**src/rtl/axi_req_arbiter.sv**
```systemverilog
// Round-robin arbiter sharing one AXI driver request port between NUM_REQ requesters, one txn in flight.
// Latency: u_req_valid -> drv_req_valid 1 cycle, drv_done -> u_resp_valid 1 cycle; backpressure via drv_req_ready only.
module axi_req_arbiter #(
   parameter int NUM_REQ        = 2,
   parameter int AXI_ADDR_WIDTH = 32,
   parameter int AXI_DATA_WIDTH = 64,
   localparam int STRB_W        = AXI_DATA_WIDTH / 8,
   localparam int IDX_W         = (NUM_REQ > 1) ? $clog2(NUM_REQ) : 1
) (
   input  logic                               M_AXI_ACLK,
   input  logic                               M_AXI_ARESET,
   input  logic [NUM_REQ-1:0]                 u_req_valid,
   input  logic [NUM_REQ-1:0]                 u_req_is_write,
   input  logic [NUM_REQ*AXI_ADDR_WIDTH-1:0]  u_req_addr,
   input  logic [NUM_REQ*8-1:0]               u_req_len,
   input  logic [NUM_REQ*3-1:0]               u_req_size,
   input  logic [NUM_REQ*AXI_DATA_WIDTH-1:0]  u_req_wdata,
   input  logic [NUM_REQ*STRB_W-1:0]          u_req_wstrb,
   output logic [NUM_REQ-1:0]                 u_req_ready,
   output logic [NUM_REQ-1:0]                 u_resp_valid,
   output logic [AXI_DATA_WIDTH-1:0]          u_resp_rdata,
   output logic [1:0]                         u_resp_err,
   output logic                               drv_req_valid,
   output logic                               drv_req_is_write,
   output logic [AXI_ADDR_WIDTH-1:0]          drv_req_addr,
   output logic [7:0]                         drv_req_len,
   output logic [2:0]                         drv_req_size,
   output logic [AXI_DATA_WIDTH-1:0]          drv_req_wdata,
   output logic [STRB_W-1:0]                  drv_req_wstrb,
   input  logic                               drv_req_ready,
   input  logic                               drv_done,
   input  logic [AXI_DATA_WIDTH-1:0]          drv_rdata,
   input  logic [1:0]                         drv_resp,
   output logic                               busy,
   output logic [IDX_W-1:0]                   grant_idx
);

   localparam int CW = IDX_W + 1;

   localparam logic [1:0] ST_IDLE  = 2'd0;
   localparam logic [1:0] ST_ISSUE = 2'd1;
   localparam logic [1:0] ST_WAIT  = 2'd2;

   logic [1:0]                r_state;
   logic [IDX_W-1:0]          r_rr_ptr;
   logic [IDX_W-1:0]          r_grant_idx;
   logic                      r_wr;
   logic [AXI_ADDR_WIDTH-1:0] r_addr;
   logic [7:0]                r_len;
   logic [2:0]                r_size;
   logic [AXI_DATA_WIDTH-1:0] r_wdata;
   logic [STRB_W-1:0]         r_wstrb;
   logic [NUM_REQ-1:0]        r_resp_vld;
   logic [AXI_DATA_WIDTH-1:0] r_resp_rdata;
   logic [1:0]                r_resp_err;

   logic                      w_gnt_vld;
   logic [IDX_W-1:0]          w_gnt_idx;
   logic [NUM_REQ-1:0]        w_gnt_oh;
   logic [NUM_REQ-1:0]        w_done_oh;
   logic                      w_sel_wr;
   logic [AXI_ADDR_WIDTH-1:0] w_sel_addr;
   logic [7:0]                w_sel_len;
   logic [2:0]                w_sel_size;
   logic [AXI_DATA_WIDTH-1:0] w_sel_wdata;
   logic [STRB_W-1:0]         w_sel_wstrb;

   // Modulo-NUM_REQ add; the wide sum avoids power-of-two wrap for odd requester counts.
   function automatic logic [IDX_W-1:0] f_wrap(input logic [IDX_W-1:0] base, input int off);
      logic [CW-1:0] s;
      s = {1'b0, base} + CW'(off);
      if (s >= CW'(NUM_REQ)) begin
         s = s - CW'(NUM_REQ);
      end
      return s[IDX_W-1:0];
   endfunction

   // Descending scan so the lowest offset from rr_ptr is the last writer and wins.
   always_comb begin
      w_gnt_vld = 1'b0;
      w_gnt_idx = '0;
      for (int k = NUM_REQ - 1; k >= 0; k--) begin
         if (u_req_valid[f_wrap(r_rr_ptr, k)]) begin
            w_gnt_vld = 1'b1;
            w_gnt_idx = f_wrap(r_rr_ptr, k);
         end
      end
   end

   always_comb begin
      w_gnt_oh    = '0;
      w_done_oh   = '0;
      w_sel_wr    = 1'b0;
      w_sel_addr  = '0;
      w_sel_len   = '0;
      w_sel_size  = '0;
      w_sel_wdata = '0;
      w_sel_wstrb = '0;
      for (int i = 0; i < NUM_REQ; i++) begin
         w_done_oh[i] = (r_grant_idx == IDX_W'(i));
         if (w_gnt_idx == IDX_W'(i)) begin
            w_gnt_oh[i] = 1'b1;
            w_sel_wr    = u_req_is_write[i];
            w_sel_addr  = u_req_addr[i*AXI_ADDR_WIDTH +: AXI_ADDR_WIDTH];
            w_sel_len   = u_req_len[i*8 +: 8];
            w_sel_size  = u_req_size[i*3 +: 3];
            w_sel_wdata = u_req_wdata[i*AXI_DATA_WIDTH +: AXI_DATA_WIDTH];
            w_sel_wstrb = u_req_wstrb[i*STRB_W +: STRB_W];
         end
      end
   end

   always_ff @(posedge M_AXI_ACLK) begin
      if (M_AXI_ARESET) begin
         r_state      <= ST_IDLE;
         r_rr_ptr     <= '0;
         r_grant_idx  <= '0;
         r_wr         <= 1'b0;
         r_addr       <= '0;
         r_len        <= '0;
         r_size       <= '0;
         r_wdata      <= '0;
         r_wstrb      <= '0;
         r_resp_vld   <= '0;
         r_resp_rdata <= '0;
         r_resp_err   <= '0;
      end else begin
         r_resp_vld <= '0;
         case (r_state)
            ST_IDLE: begin
               if (w_gnt_vld) begin
                  r_grant_idx <= w_gnt_idx;
                  r_wr        <= w_sel_wr;
                  r_addr      <= w_sel_addr;
                  r_len       <= w_sel_len;
                  r_size      <= w_sel_size;
                  r_wdata     <= w_sel_wdata;
                  r_wstrb     <= w_sel_wstrb;
                  r_state     <= ST_ISSUE;
               end
            end
            ST_ISSUE: begin
               if (drv_req_ready) begin
                  r_state <= ST_WAIT;
               end
            end
            ST_WAIT: begin
               if (drv_done) begin
                  r_resp_vld   <= w_done_oh;
                  r_resp_rdata <= drv_rdata;
                  r_resp_err   <= drv_resp;
                  r_rr_ptr     <= f_wrap(r_grant_idx, 1);
                  r_state      <= ST_IDLE;
               end
            end
            default: r_state <= ST_IDLE;
         endcase
      end
   end

   assign u_req_ready      = (r_state == ST_IDLE && w_gnt_vld && !M_AXI_ARESET) ? w_gnt_oh : '0;
   assign u_resp_valid     = r_resp_vld;
   assign u_resp_rdata     = r_resp_rdata;
   assign u_resp_err       = r_resp_err;
   assign drv_req_valid    = (r_state == ST_ISSUE);
   assign drv_req_is_write = r_wr;
   assign drv_req_addr     = r_addr;
   assign drv_req_len      = r_len;
   assign drv_req_size     = r_size;
   assign drv_req_wdata    = r_wdata;
   assign drv_req_wstrb    = r_wstrb;
   assign busy             = (r_state != ST_IDLE);
   assign grant_idx        = r_grant_idx;

endmodule

```
**config.mk**
```make
export PLATFORM = ihp-sg13g2
export DESIGN_NAME = axi_req_arbiter
export DESIGN_NICKNAME = d
export VERILOG_FILES = /design/src/rtl/axi_req_arbiter.sv
export SDC_FILE = /design/constraint.sdc
export NUM_CORES = 1
export LEC_CHECK = 0
export BUFFER_PORTS_ARGS = -buffer_cell sg13g2_buf_2
export CORE_MARGIN = 17
export CORE_UTILIZATION = 40
export DETAILED_ROUTE_END_ITERATION = 6
export PLACE_DENSITY = 0.72
export SKIP_LAST_GASP = 1
export SYNTH_ARGS = -nofsm -noshare
export SYNTH_HDL_FRONTEND = slang
export SYNTH_SLANG_ARGS = --single-unit
export TNS_END_PERCENT = 1
```
**constraint.sdc**
```tcl
create_clock -name M_AXI_ACLK -period 1.9 [get_ports M_AXI_ACLK]
set_input_delay 0 -clock M_AXI_ACLK [delete_from_list [all_inputs] [get_ports M_AXI_ACLK]]
set_output_delay 0 -clock M_AXI_ACLK [all_outputs]
set_load 0.05 [all_outputs]
```
==> results.md, run 1 <==
- Status: finished with violations
- Failing checks: max-fanout violations
- DP HPWL: 37600 um
- Share of cells above drive strength 1: between 20% and 30%
- Sinks on Clock Net: 188
- Worst path most repeated cell: buf_1
- CP max stage cell: dlygate4sd3_1
- Antenna-violating nets left: 0
- Die area: 52700 um^2
- Pre-CTS setup slack: between 500 and 600 ps
- Leak pwr: 942 nW
- Synth top cells by count: 365 x nand2_1, 188 x dfrbpq_1, 115 x a22oi_1
- First-pass GRT wire length: roughly 85000 um
- Row count: 51
- Clock network latency to the later pin of the worst-skew pair: between 300 and 400 ps
- Count of final setup violators: 0
- Worst Slack Setup Final: roughly 96 ps
- H-tree Lvls: 5
- CTS Root Cell: buf_8
- Num CTS Buffers: 49
- Final Critical Period: between 1500 and 2000 ps
- CP Launch Type: flop
- GR peak layer: Metal2
- CTS Buffer Depth: 3
- Worst min-delay path category: in -> reg
- Largest net degree at the start of global routing: 17
- I/O Pins: 493
- Worst-path clk slew: approximately 30 ps
- Die span in y: 230 um
- Top cells by area, synth: dfrbpq_1 60%, nand2_1 17%, a22oi_1 8.2%, a21oi_1 4.0%, buf_8 3.5%
- Filler cells: about 1.5k
- Multi-input gate area: approximately 4800 um^2
- GRT overflow: 0
- Synth warn: 1
- Area delta synth->final: 76.8%
- Avg WL per Cell: 31.5 um
- TritonCTS clock tree: done
- Max stage delay on crit path: 430 ps
- #FFs+latches synth: around 190
- Max-fanout violation count: 1
- Share of the yosys chip area belonging to registers: approximately three fifths
- Tapcell count: 0
- Drt first pass iters: 5
- PortBufs: between 400 and 500
- Worst rel slew slack: 90.5%
- Final setup TNS: 0 ps
- WL final: 59900 um
- Area leader, netlist: dfrbpq_1
- Initial DRC count: 1149
- Starting density of the core: 40.7%
- Post-DP Area: just over 20000 um^2
- Worst slew pin tran: about 240 ps
- Final Hold Viols: 0
- Most common cell in the netlist: nand2_1
- Period utilization: between 90% and 100%
- Worst path cell trace: nor3_2 > and3_1 > buf_1 > buf_1 > a22oi_1 > dlygate4sd3_1 > nand2_1
- Post-route design area: between 20000 and 30000 um^2
- Max Slew Vio Count: 0
- Die Wd: approximately 230 um
- Metal2 usage: 39.4%
- Placer congestion estimate: 0.631
- FMAX: 554 MHz
- Worst Path Max Fanout: 7
- RSZ-0062 raised after global routing: false
- GR Util All Layers: approximately 15%
- Type of the worst setup path: reg -> reg
- Via count: roughly 11k
- FF/Latch Area: 9210 um^2
- Top FF cell, synth: dfrbpq_1
- Mapped Cells: between 800 and 900
- Via-per-instance ratio: approximately 5.7
- Post-Syn Area: about 15000 um^2
- Crit path required time: ~2200 ps
- Post-CTS setup buffer count: 0
- DR DRC count: 0
- Core footprint: roughly 38000 um^2
- Critical path arrival: just over 2000 ps
- Peak VDD IR: 0.00735 V
- Global Route Metal4 Usage: approximately 2.2%
- Max-cap violations: 0
- Diodes inserted: 0
- Crit end category: flop
- Area share of the largest cell type after synthesis: 60.2%
- R2r setup slk: around 96 ps
- Synth Area per Inst: between 15 and 20 um^2
- Number of global-route vias before repair: ~11k
- Distinct cells, synth: 26
- Pwr/cell area: around 420 nW/um^2
- # nets final: 2200
- Final Skew: about 7.6 ps
- Metal3 usage in global routing: a little under a fifth
- Initial antenna violation count: 0
## registers in the layout (all words and copies together) (netlist names)
signal / cells
drv_req_wdata: 64
u_resp_rdata: 64
drv_req_addr: 32
drv_req_len: 8
drv_req_wstrb: 8
drv_req_size: 3
r_state: 2
u_resp_err: 2
u_resp_valid: 2
drv_req_is_write: 1
grant_idx: 1
r_rr_ptr: 1
## path summary, 6_finish.rpt
| path | cells after the start | end | startpoint |
|---|---|---|---|
| max reg2reg | 7 | drv_req_wdata[51]$_SDFFE_PP0P_ | r_state[1]$_SDFFE_PP0P_ |
| min | 4 | drv_req_addr[14]$_SDFFE_PP0P_ | u_req_valid[0] |
| min reg2reg | 2 | drv_req_wdata[41]$_SDFFE_PP0P_ | drv_req_wdata[41]$_SDFFE_PP0P_ |
| max | 7 | drv_req_wdata[51]$_SDFFE_PP0P_ | r_state[1]$_SDFFE_PP0P_ |
## final cells by class
cell class	count	share of cell area (%)
timing repair buffer	894	37.6
sequential	188	34.0
multi-input combinational	573	17.7
clock buffer	49	5.56
tie	188	5.04
clock inverter	4	0.0805
inverter	2	0.0402
## per-stage QoR
| stage | instances | hold WS, ps | utilization, % | total power [W] |
|---|---|---|---|---|
| global placement | 1538 | 170 | 54.6 | 0.00703 |
| global route | 1898 | 32.2 | 72.0 | 0.0116 |
| finish | 1898 | 40.2 | 72.0 | 0.0113 |
| detailed placement | 1538 | 174 | 54.6 | 0.00704 |
| floorplan | 1016 | 106 | - | 0.00658 |
| CTS | 1898 | 15.4 | 72.0 | 0.0112 |
## cells in the final DEF, fill, tap and decap left out, drive strengths merged, types with 2 or more instances in the layout
cell type,netlist,final
nor2,5,5
nor2b,3,3
buf,65,636
a21oi,69,69
nor3,4,4
inv,2,6
and2,3,3
dfrbpq,188,188
and3,2,2
tiehi,1,188
nand2,365,365
dlygate4sd3,0,307
a22oi,115,115
## critical path, delay by kind of cell, from the launching register on
family	cells	cell delay [ps]
AND/OR/NAND/NOR	3	420
buffers and inverters	3	890
AO/OA/AOI/OAI	1	130
flip-flops	1	240
## where the power goes
group	internal, W	switching [W]	total [W]
registers	0.00568	0.000102	0.00578
logic	0.000767	0.000964	0.00173
clock network	0.00251	0.00129	0.00380
total	0.00896	0.00236	0.0113
## what timing repair did
action | 4_1_cts | 5_1_grt
endpoints found under the hold margin | 186 | 0
hold buffers | 307 | 0
resized for setup | 0 | 1
endpoints found under the setup margin | 0 | 1
## kinds of logic after synthesis
family | after synthesis | synth area share [%]
AO/OA/AOI/OAI | 186 | 12.5
buffers and inverters | 67 | 8.53
flip-flops | 188 | 60.2
multiplexers | 1 | 0.119
other | 1 | 0.0474
AND/OR/NAND/NOR | 386 | 18.7
## metal layers
metal,vias to the layer above,wire [um],part of all wire [%]
Metal1,4907,-,-
Metal2,5049,31300,52
Metal3,781,22300,37
Metal4,6,6220,10
Metal5,-,23,0.038
No activity file was read; power rests on OpenSTA's default activity.
==> run 2, diff against run 1 <==
Settings changed: GPL_TIMING_DRIVEN set to 0.
==> run 2 against run 1 <==
Sequential power hardly changed; the run still ends with max-fanout violations unresolved; die area stayed put; register-to-register slack worse by 40 ps; total power is 0.83% higher; sequential cell count stayed put; largest power group unchanged; clock skew is 1.4 ps higher; non-clock buffer count is 24 higher; critical endpoint is now drv_req_addr[6]$_SDFFE_PP0P_.
==> results.md, run 2 (synthesized netlist as in run 1, its figures left out) <==
- Status: finished with violations
- Failing checks: max-fanout violations
- Multi-input gate area: 4780 um^2 (unchanged)
- Row count: 51 (unchanged)
- Core footprint: 37600 um^2 (unchanged)
- Number of global-route vias before repair: 10.8k (+2.0%)
- PortBufs: 492 (unchanged)
- Hold_sp: u_req_valid[0]
- Type of the worst setup path: reg -> reg
- FF-to-FF path depth: 10 (+3)
- Max-cap violations: 0 (unchanged)
- Placer congestion estimate: 0.622 (-1.4%)
- Fin cells: 1922 (+1.3%)
- Worst min-delay path category: in -> reg
- Commonest non-fill, non-tap cells in the layout: 506 x buf_2, 365 x nand2_1, 302 x dlygate4sd3_1, 188 x dfrbpq_1, 188 x tiehi
- R2R Path Start: r_state[1]$_SDFFE_PP0P_
- CP Launch Type: flop
- R2r setup slk: 60 ps (-40 ps)
- RSZ-0062 raised after global routing: true
- Worst Hold Depth: 4 (unchanged)
- Pwr/cell area: 407 nW/um^2 (-2.6%)
- Via count: 10.9k (+1.3%)
- Worst rel slew slack: 86.3% (-4.3 points)
- Max-fanout violation count: 1 (unchanged)
- Final Hold Slack: 31.3 ps (-8.98 ps)
- Clock network latency to the later pin of the worst-skew pair: 370 ps (about the same)
- Sinks on Clock Net: 188 (unchanged)
- Worst-path clk slew: 30 ps (about the same)
- Crit end category: flop
- FF/Latch Area: 9210 um^2 (unchanged)
- Period utilization: 96.8% (+1.9 points)
- Die area: 52700 um^2 (unchanged)
- Antenna-violating nets left: 0 (unchanged)
- Count of final setup violators: 0 (unchanged)
- Initial antenna violation count: 0 (unchanged)
- Starting density of the core: 40.7% (unchanged)
- Worst slew pin tran: 344 ps (+107 ps)
- Final Skew: 8.95 ps (+1.35 ps)
- Final Critical Period: 1840 ps (+35.6 ps)
- TritonCTS clock tree: done
- Worst R2R End: drv_req_addr[6]$_SDFFE_PP0P_
- DR DRC count: 0 (unchanged)
- GRT overflow: 0 (unchanged)
- Initial DRC count: 1128 (-1.8%)
- FMAX: 544 MHz (-1.9%)
- CTS Buffer Depth: 3 (unchanged)
- Power Total: 0.0114 W (+0.83%)
- Tapcell count: 0 (unchanged)
- Crit path required time: 2150 ps (about the same)
- Critical path arrival: 2090 ps (+30 ps)
- Post-Place Cells: 1567 (+1.9%)
- Largest net degree at the start of global routing: 17 (unchanged)
- Final Hold Viols: 0 (unchanged)
- Share of cells above drive strength 1: 31.1% (+2.4 points)
- Leak pwr: 909 nW (-3.6%)
- Die Wd: 230 um (unchanged)
- I/O Pins: 493 (unchanged)
- Pre-CTS setup slack: -130 ps (-708 ps)
- Via-per-instance ratio: 5.66 (about the same)
- H-tree Lvls: 5 (unchanged)
- Filler cells: 1469 (-2.6%)
- Commonest non-fill, non-tap cell in the layout: buf_2
- Num CTS Buffers: 49 (unchanged)
- GR Util All Layers: 15.0% (+0.48 points)
- CTS Root Cell: buf_8
- Avg WL per Cell: 32.2 um (+2.1%)
- First-pass GRT wire length: 87700 um (+3.4%)
- # nets final: 2224 (+1.1%)
- Peak VDD IR: 0.0135 V (+83%)
- Area delta synth->final: 83.1%
- Diodes inserted: 0 (unchanged)
- Max Slew Vio Count: 0 (unchanged)
- Post-CTS setup buffer count: 0 (unchanged)
- Worst Slack Setup Final: 60.1 ps (-35.6 ps)
- Layout Utilization: 74.6% (+2.6 points)
- Die span in y: 230 um (unchanged)
- DP HPWL: 39400 um (+4.8%)
- WHS Endpoint: r_state[0]$_SDFFE_PP0P_
- Drt first pass iters: 5 (unchanged)
- WL final: 61900 um (+3.4%)
- Worst Path Max Fanout: 8 (+1)
==> run 2: critical path: stages (launching register included) <==
cell and delay, ps:
dfrbpq_1 200, buf_16 90, nor3_2 110, and3_1 160
buf_8 80, buf_4 150, buf_8 110, buf_1 220
a22oi_1 170, nand2_1 60, dlygate4sd3_1 370
==> run 2: what timing repair did <==
action                                 4_1_cts  5_1_grt
resized for setup                            1        3
hold buffers                               302        0
setup endpoints to repair                   17       62
endpoints found under the hold margin      184        0
==> run 2: how the worst max path moves through the flow <==
stage	depth (start not counted)	slack [ps]	endpoint	from
after floorplan	7	910	drv_req_wdata[50]$_SDFFE_PP0P_	r_state[1]$_SDFFE_PP0P_
after global placement	8	820	drv_req_wdata[35]$_SDFFE_PP0P_	r_state[1]$_SDFFE_PP0P_
after detailed placement	11	-130	drv_req_wdata[49]$_SDFFE_PP0P_	r_state[1]$_SDFFE_PP0P_
after CTS	10	20	drv_req_addr[6]$_SDFFE_PP0P_	r_state[1]$_SDFFE_PP0P_
after global routing	11	-40	drv_req_wdata[53]$_SDFFE_PP0P_	r_state[1]$_SDFFE_PP0P_
final	10	60	drv_req_addr[6]$_SDFFE_PP0P_	r_state[1]$_SDFFE_PP0P_
==> run 2: area by class of cell <==
class                   count  area share [%]
plain buffers              65            4.62
clock inverters             4          0.0777
tie cells                 188            4.87
repair buffers            853            35.1
clock buffers              49            5.37
inverters                   2          0.0389
flip-flops and latches    188            32.9
multi-input cells         573            17.1
==> run 2: per-layer routing <==
| layer | routed length (um) | GRT usage, % | vias up | part of all wire (%) |
|---|---|---|---|---|
| Metal5 | 144 | 0.0598 | - | 0.23 |
| Metal2 | 32000 | 39.9 | 5176 | 52 |
| Metal3 | 23600 | 20.2 | 728 | 38 |
| Metal1 | - | - | 4958 | - |
| Metal4 | 6200 | 2.19 | 16 | 10 |
==> run 2: report_power, final <==
| group | total (W) | internal [W] | switching, W |
|---|---|---|---|
| logic | 0.00185 | 0.000850 | 0.000999 |
| clock network | 0.00378 | 0.00251 | 0.00128 |
| registers | 0.00578 | 0.00568 | 0.0000943 |
==> run 2: stage by stage <==
step	cell area, um^2	TNS [ps]
floorplan	16700	0
global placement	21100	0
detailed placement	21600	-1790
CTS	28000	0
global route	28000	-245
finish	28000	0
==> run 3, diff against run 2 <==
Settings changed: PLACE_DENSITY 0.72 to 0.75, SETUP_SLACK_MARGIN set to 0.3.
Clock period 1.9 ns to 1.55 ns, I/O delays scaled along.
==> run 3 against run 2 <==
The flow still finishes with violations (max-fanout violations); total power up 24%; non-clock buffer count is 13 higher; wire length up 9.6%; sequential share of layout area down 0.66 points; core utilization increased by 1.5 points; via count increased by 4.2%; first-iteration DRC count is 14% higher; clock skew grew 2.0 ps; worst hold slack better by 2.2 ps; register-to-register slack improved by 210 ps.
==> results.md, run 3 (synthesized netlist as in run 1, its figures left out) <==
- Fin cells: 1935 (+0.68%)
- Drt first pass iters: 5 (unchanged)
- Diodes inserted: 0 (unchanged)
- Worst path most repeated cell: buf_8
- Pwr/cell area: 495 nW/um^2 (+22%)
- Worst Path Max Fanout: 8 (unchanged)
- Period utilization: 82.5% (-14 points)
- # nets final: 2237 (+0.58%)
- Peak VDD IR: 0.0208 V (+54%)
- Commonest non-fill, non-tap cell in the layout: buf_2
- Critical path arrival: 1530 ps (-560 ps)
- Die area: 52700 um^2 (unchanged)
- Max Slew Vio Count: 0 (unchanged)
- Crit end category: flop
- Status: finished with violations
- Type of the worst setup path: reg -> reg
- Largest net degree at the start of global routing: 17 (unchanged)
- CP Launch Type: flop
- Final Critical Period: 1280 ps (-562 ps)
- Filler cells: 1343 (-8.6%)
- PortBufs: 492 (unchanged)
- Layout Utilization: 76.1% (+1.5 points)
- First-pass GRT wire length: 93500 um (+6.5%)
- Crit path required time: 1800 ps (-350 ps)
- Count of final setup violators: 0 (unchanged)
- H-tree Lvls: 5 (unchanged)
- Post-DP Area: 21500 um^2 (about the same)
- DR DRC count: 0 (unchanged)
- Via count: 11.3k (+4.2%)
- Initial antenna violation count: 1 (+1)
- GR Util All Layers: 16.3% (+1.3 points)
- Buf/Inv on CP: 6 (unchanged)
- Max-cap violations: 0 (unchanged)
- Row count: 51 (unchanged)
- Worst slew pin tran: 197 ps (-147 ps)
- GRT overflow: 0 (unchanged)
- Post-Place Cells: 1565 (-0.13%)
- CTS Buffer Depth: 3 (unchanged)
- Worst path cell trace: buf_16 > nor3_2 > and3_1 > buf_8 > buf_16 > buf_8 > buf_8 > buf_2 > a22oi_1 > nand2_1
- Final Hold Viols: 0 (unchanged)
- Area delta synth->final: 86.9%
- Share of cells above drive strength 1: 33.1% (+2.0 points)
- Post-route design area: 28600 um^2 (+2.1%)
- Final Skew: 11.0 ps (+2.04 ps)
- Clock network latency to the later pin of the worst-skew pair: 380 ps (about the same)
- Core footprint: 37600 um^2 (unchanged)
- Max-fanout violation count: 1 (unchanged)
- FMAX: 782 MHz (+44%)
- Tapcell count: 0 (unchanged)
- CP max stage cell: dfrbpq_2
- Sinks on Clock Net: 188 (unchanged)
- Leak pwr: 908 nW (about the same)
- Worst min-delay path category: in -> reg
- WL final: 67800 um (+9.6%)
- Placer congestion estimate: 0.620 (-0.40%)
- Commonest non-fill, non-tap cells in the layout: 515 x buf_2, 361 x nand2_1, 303 x dlygate4sd3_1, 188 x tiehi, 187 x dfrbpq_1
- Starting density of the core: 40.7% (unchanged)
- Initial DRC count: 1286 (+14%)
- RSZ-0062 raised after global routing: true
- CTS Root Cell: buf_8
- Via-per-instance ratio: 5.86 (+3.5%)
- TritonCTS clock tree: done
- Worst-path clk slew: 30 ps (about the same)
- Avg WL per Cell: 35.0 um (+8.8%)
- Die span in y: 230 um (unchanged)
- Worst rel slew slack: 92.1% (+5.9 points)
- Number of global-route vias before repair: 11.0k (+2.2%)
- CP delay by family, top: buffers and inverters
- Final Hold Slack: 33.4 ps (+2.16 ps)
- Num CTS Buffers: 49 (unchanged)
- Antenna-violating nets left: 0 (unchanged)
- Max stage delay on crit path: 190 ps (-180 ps)
- Die Wd: 230 um (unchanged)
- Failing checks: max-fanout violations
- DP HPWL: 38500 um (-2.2%)
- I/O Pins: 493 (unchanged)
[run 3: cell types whose count changed in the layout (fill, tap and decap cells not counted), moves of 4 or more]
| cell | delta |
|---|---|
| buf_1 | -24 |
| buf_16 | +5 |
| buf_2 | +9 |
| buf_4 | +13 |
| buf_8 | +9 |
| nand2_1 | -4 |
| nand2_2 | +4 |
[run 3: path summary, 6_finish.rpt]
check                                 startpoint                        endpoint  cells after the start  slack (ps)
setup / recovery         r_state[1]$_SDFFE_PP0P_   drv_req_addr[16]$_SDFFE_PP0P_                     10         270
hold / removal                    u_req_valid[1]         r_state[0]$_SDFFE_PP0P_                      4          30
hold reg to reg   drv_req_wdata[53]$_SDFFE_PP0P_  drv_req_wdata[53]$_SDFFE_PP0P_                      2         280
setup reg to reg         r_state[1]$_SDFFE_PP0P_   drv_req_addr[16]$_SDFFE_PP0P_                     10         270
[run 3: area by class of cell]
cell class              count  area (um^2)  share of cell area, %
multi-input cells         573         4810                   16.8
clock inverters             4         21.8                 0.0761
inverters                   2         10.9                 0.0381
repair buffers            866        10400                   36.2
clock buffers              49         1500                   5.26
flip-flops and latches    188         9210                   32.2
tie cells                 188         1360                   4.77
plain buffers              65         1320                   4.63
[run 3: report_power, final]
part	switching [W]	internal (W)
clock network	0.00163	0.00307
logic	0.00128	0.00108
registers	0.000130	0.00696
[run 3: routing by layer]
| layer | wire length, um | GRT usage (%) |
|---|---|---|
| Metal2 | 34100 | 42.7 |
| Metal3 | 24400 | 20.7 |
| Metal4 | 9250 | 4.51 |
| Metal5 | 59 | 0 |
[run 3: what timing repair did]
| item | in CTS | in global routing |
|---|---|---|
| endpoints found under the hold margin | 184 | 0 |
| pin swaps | 3 | 8 |
| endpoints found under the setup margin | 154 | 137 |
| hold buffers | 303 | 0 |
| resized for setup | 35 | 49 |
| setup buffers | 6 | 6 |
[run 3: through the flow]
step           setup TNS [ps]  setup slack (ps)  power (W)
2_1_floorplan               0               562    0.00806
3_3_place_gp                0               468    0.00872
3_5_place_dp            -9030              -415    0.00878
4_1_cts                     0               245     0.0139
5_1_grt                     0               211     0.0145
6_report                    0               272     0.0142
[run 3: worst min-delay path: stages]
cell    delay, ps
buf_2          80
or2_1         150
nor2_1         90
nor4_1         50
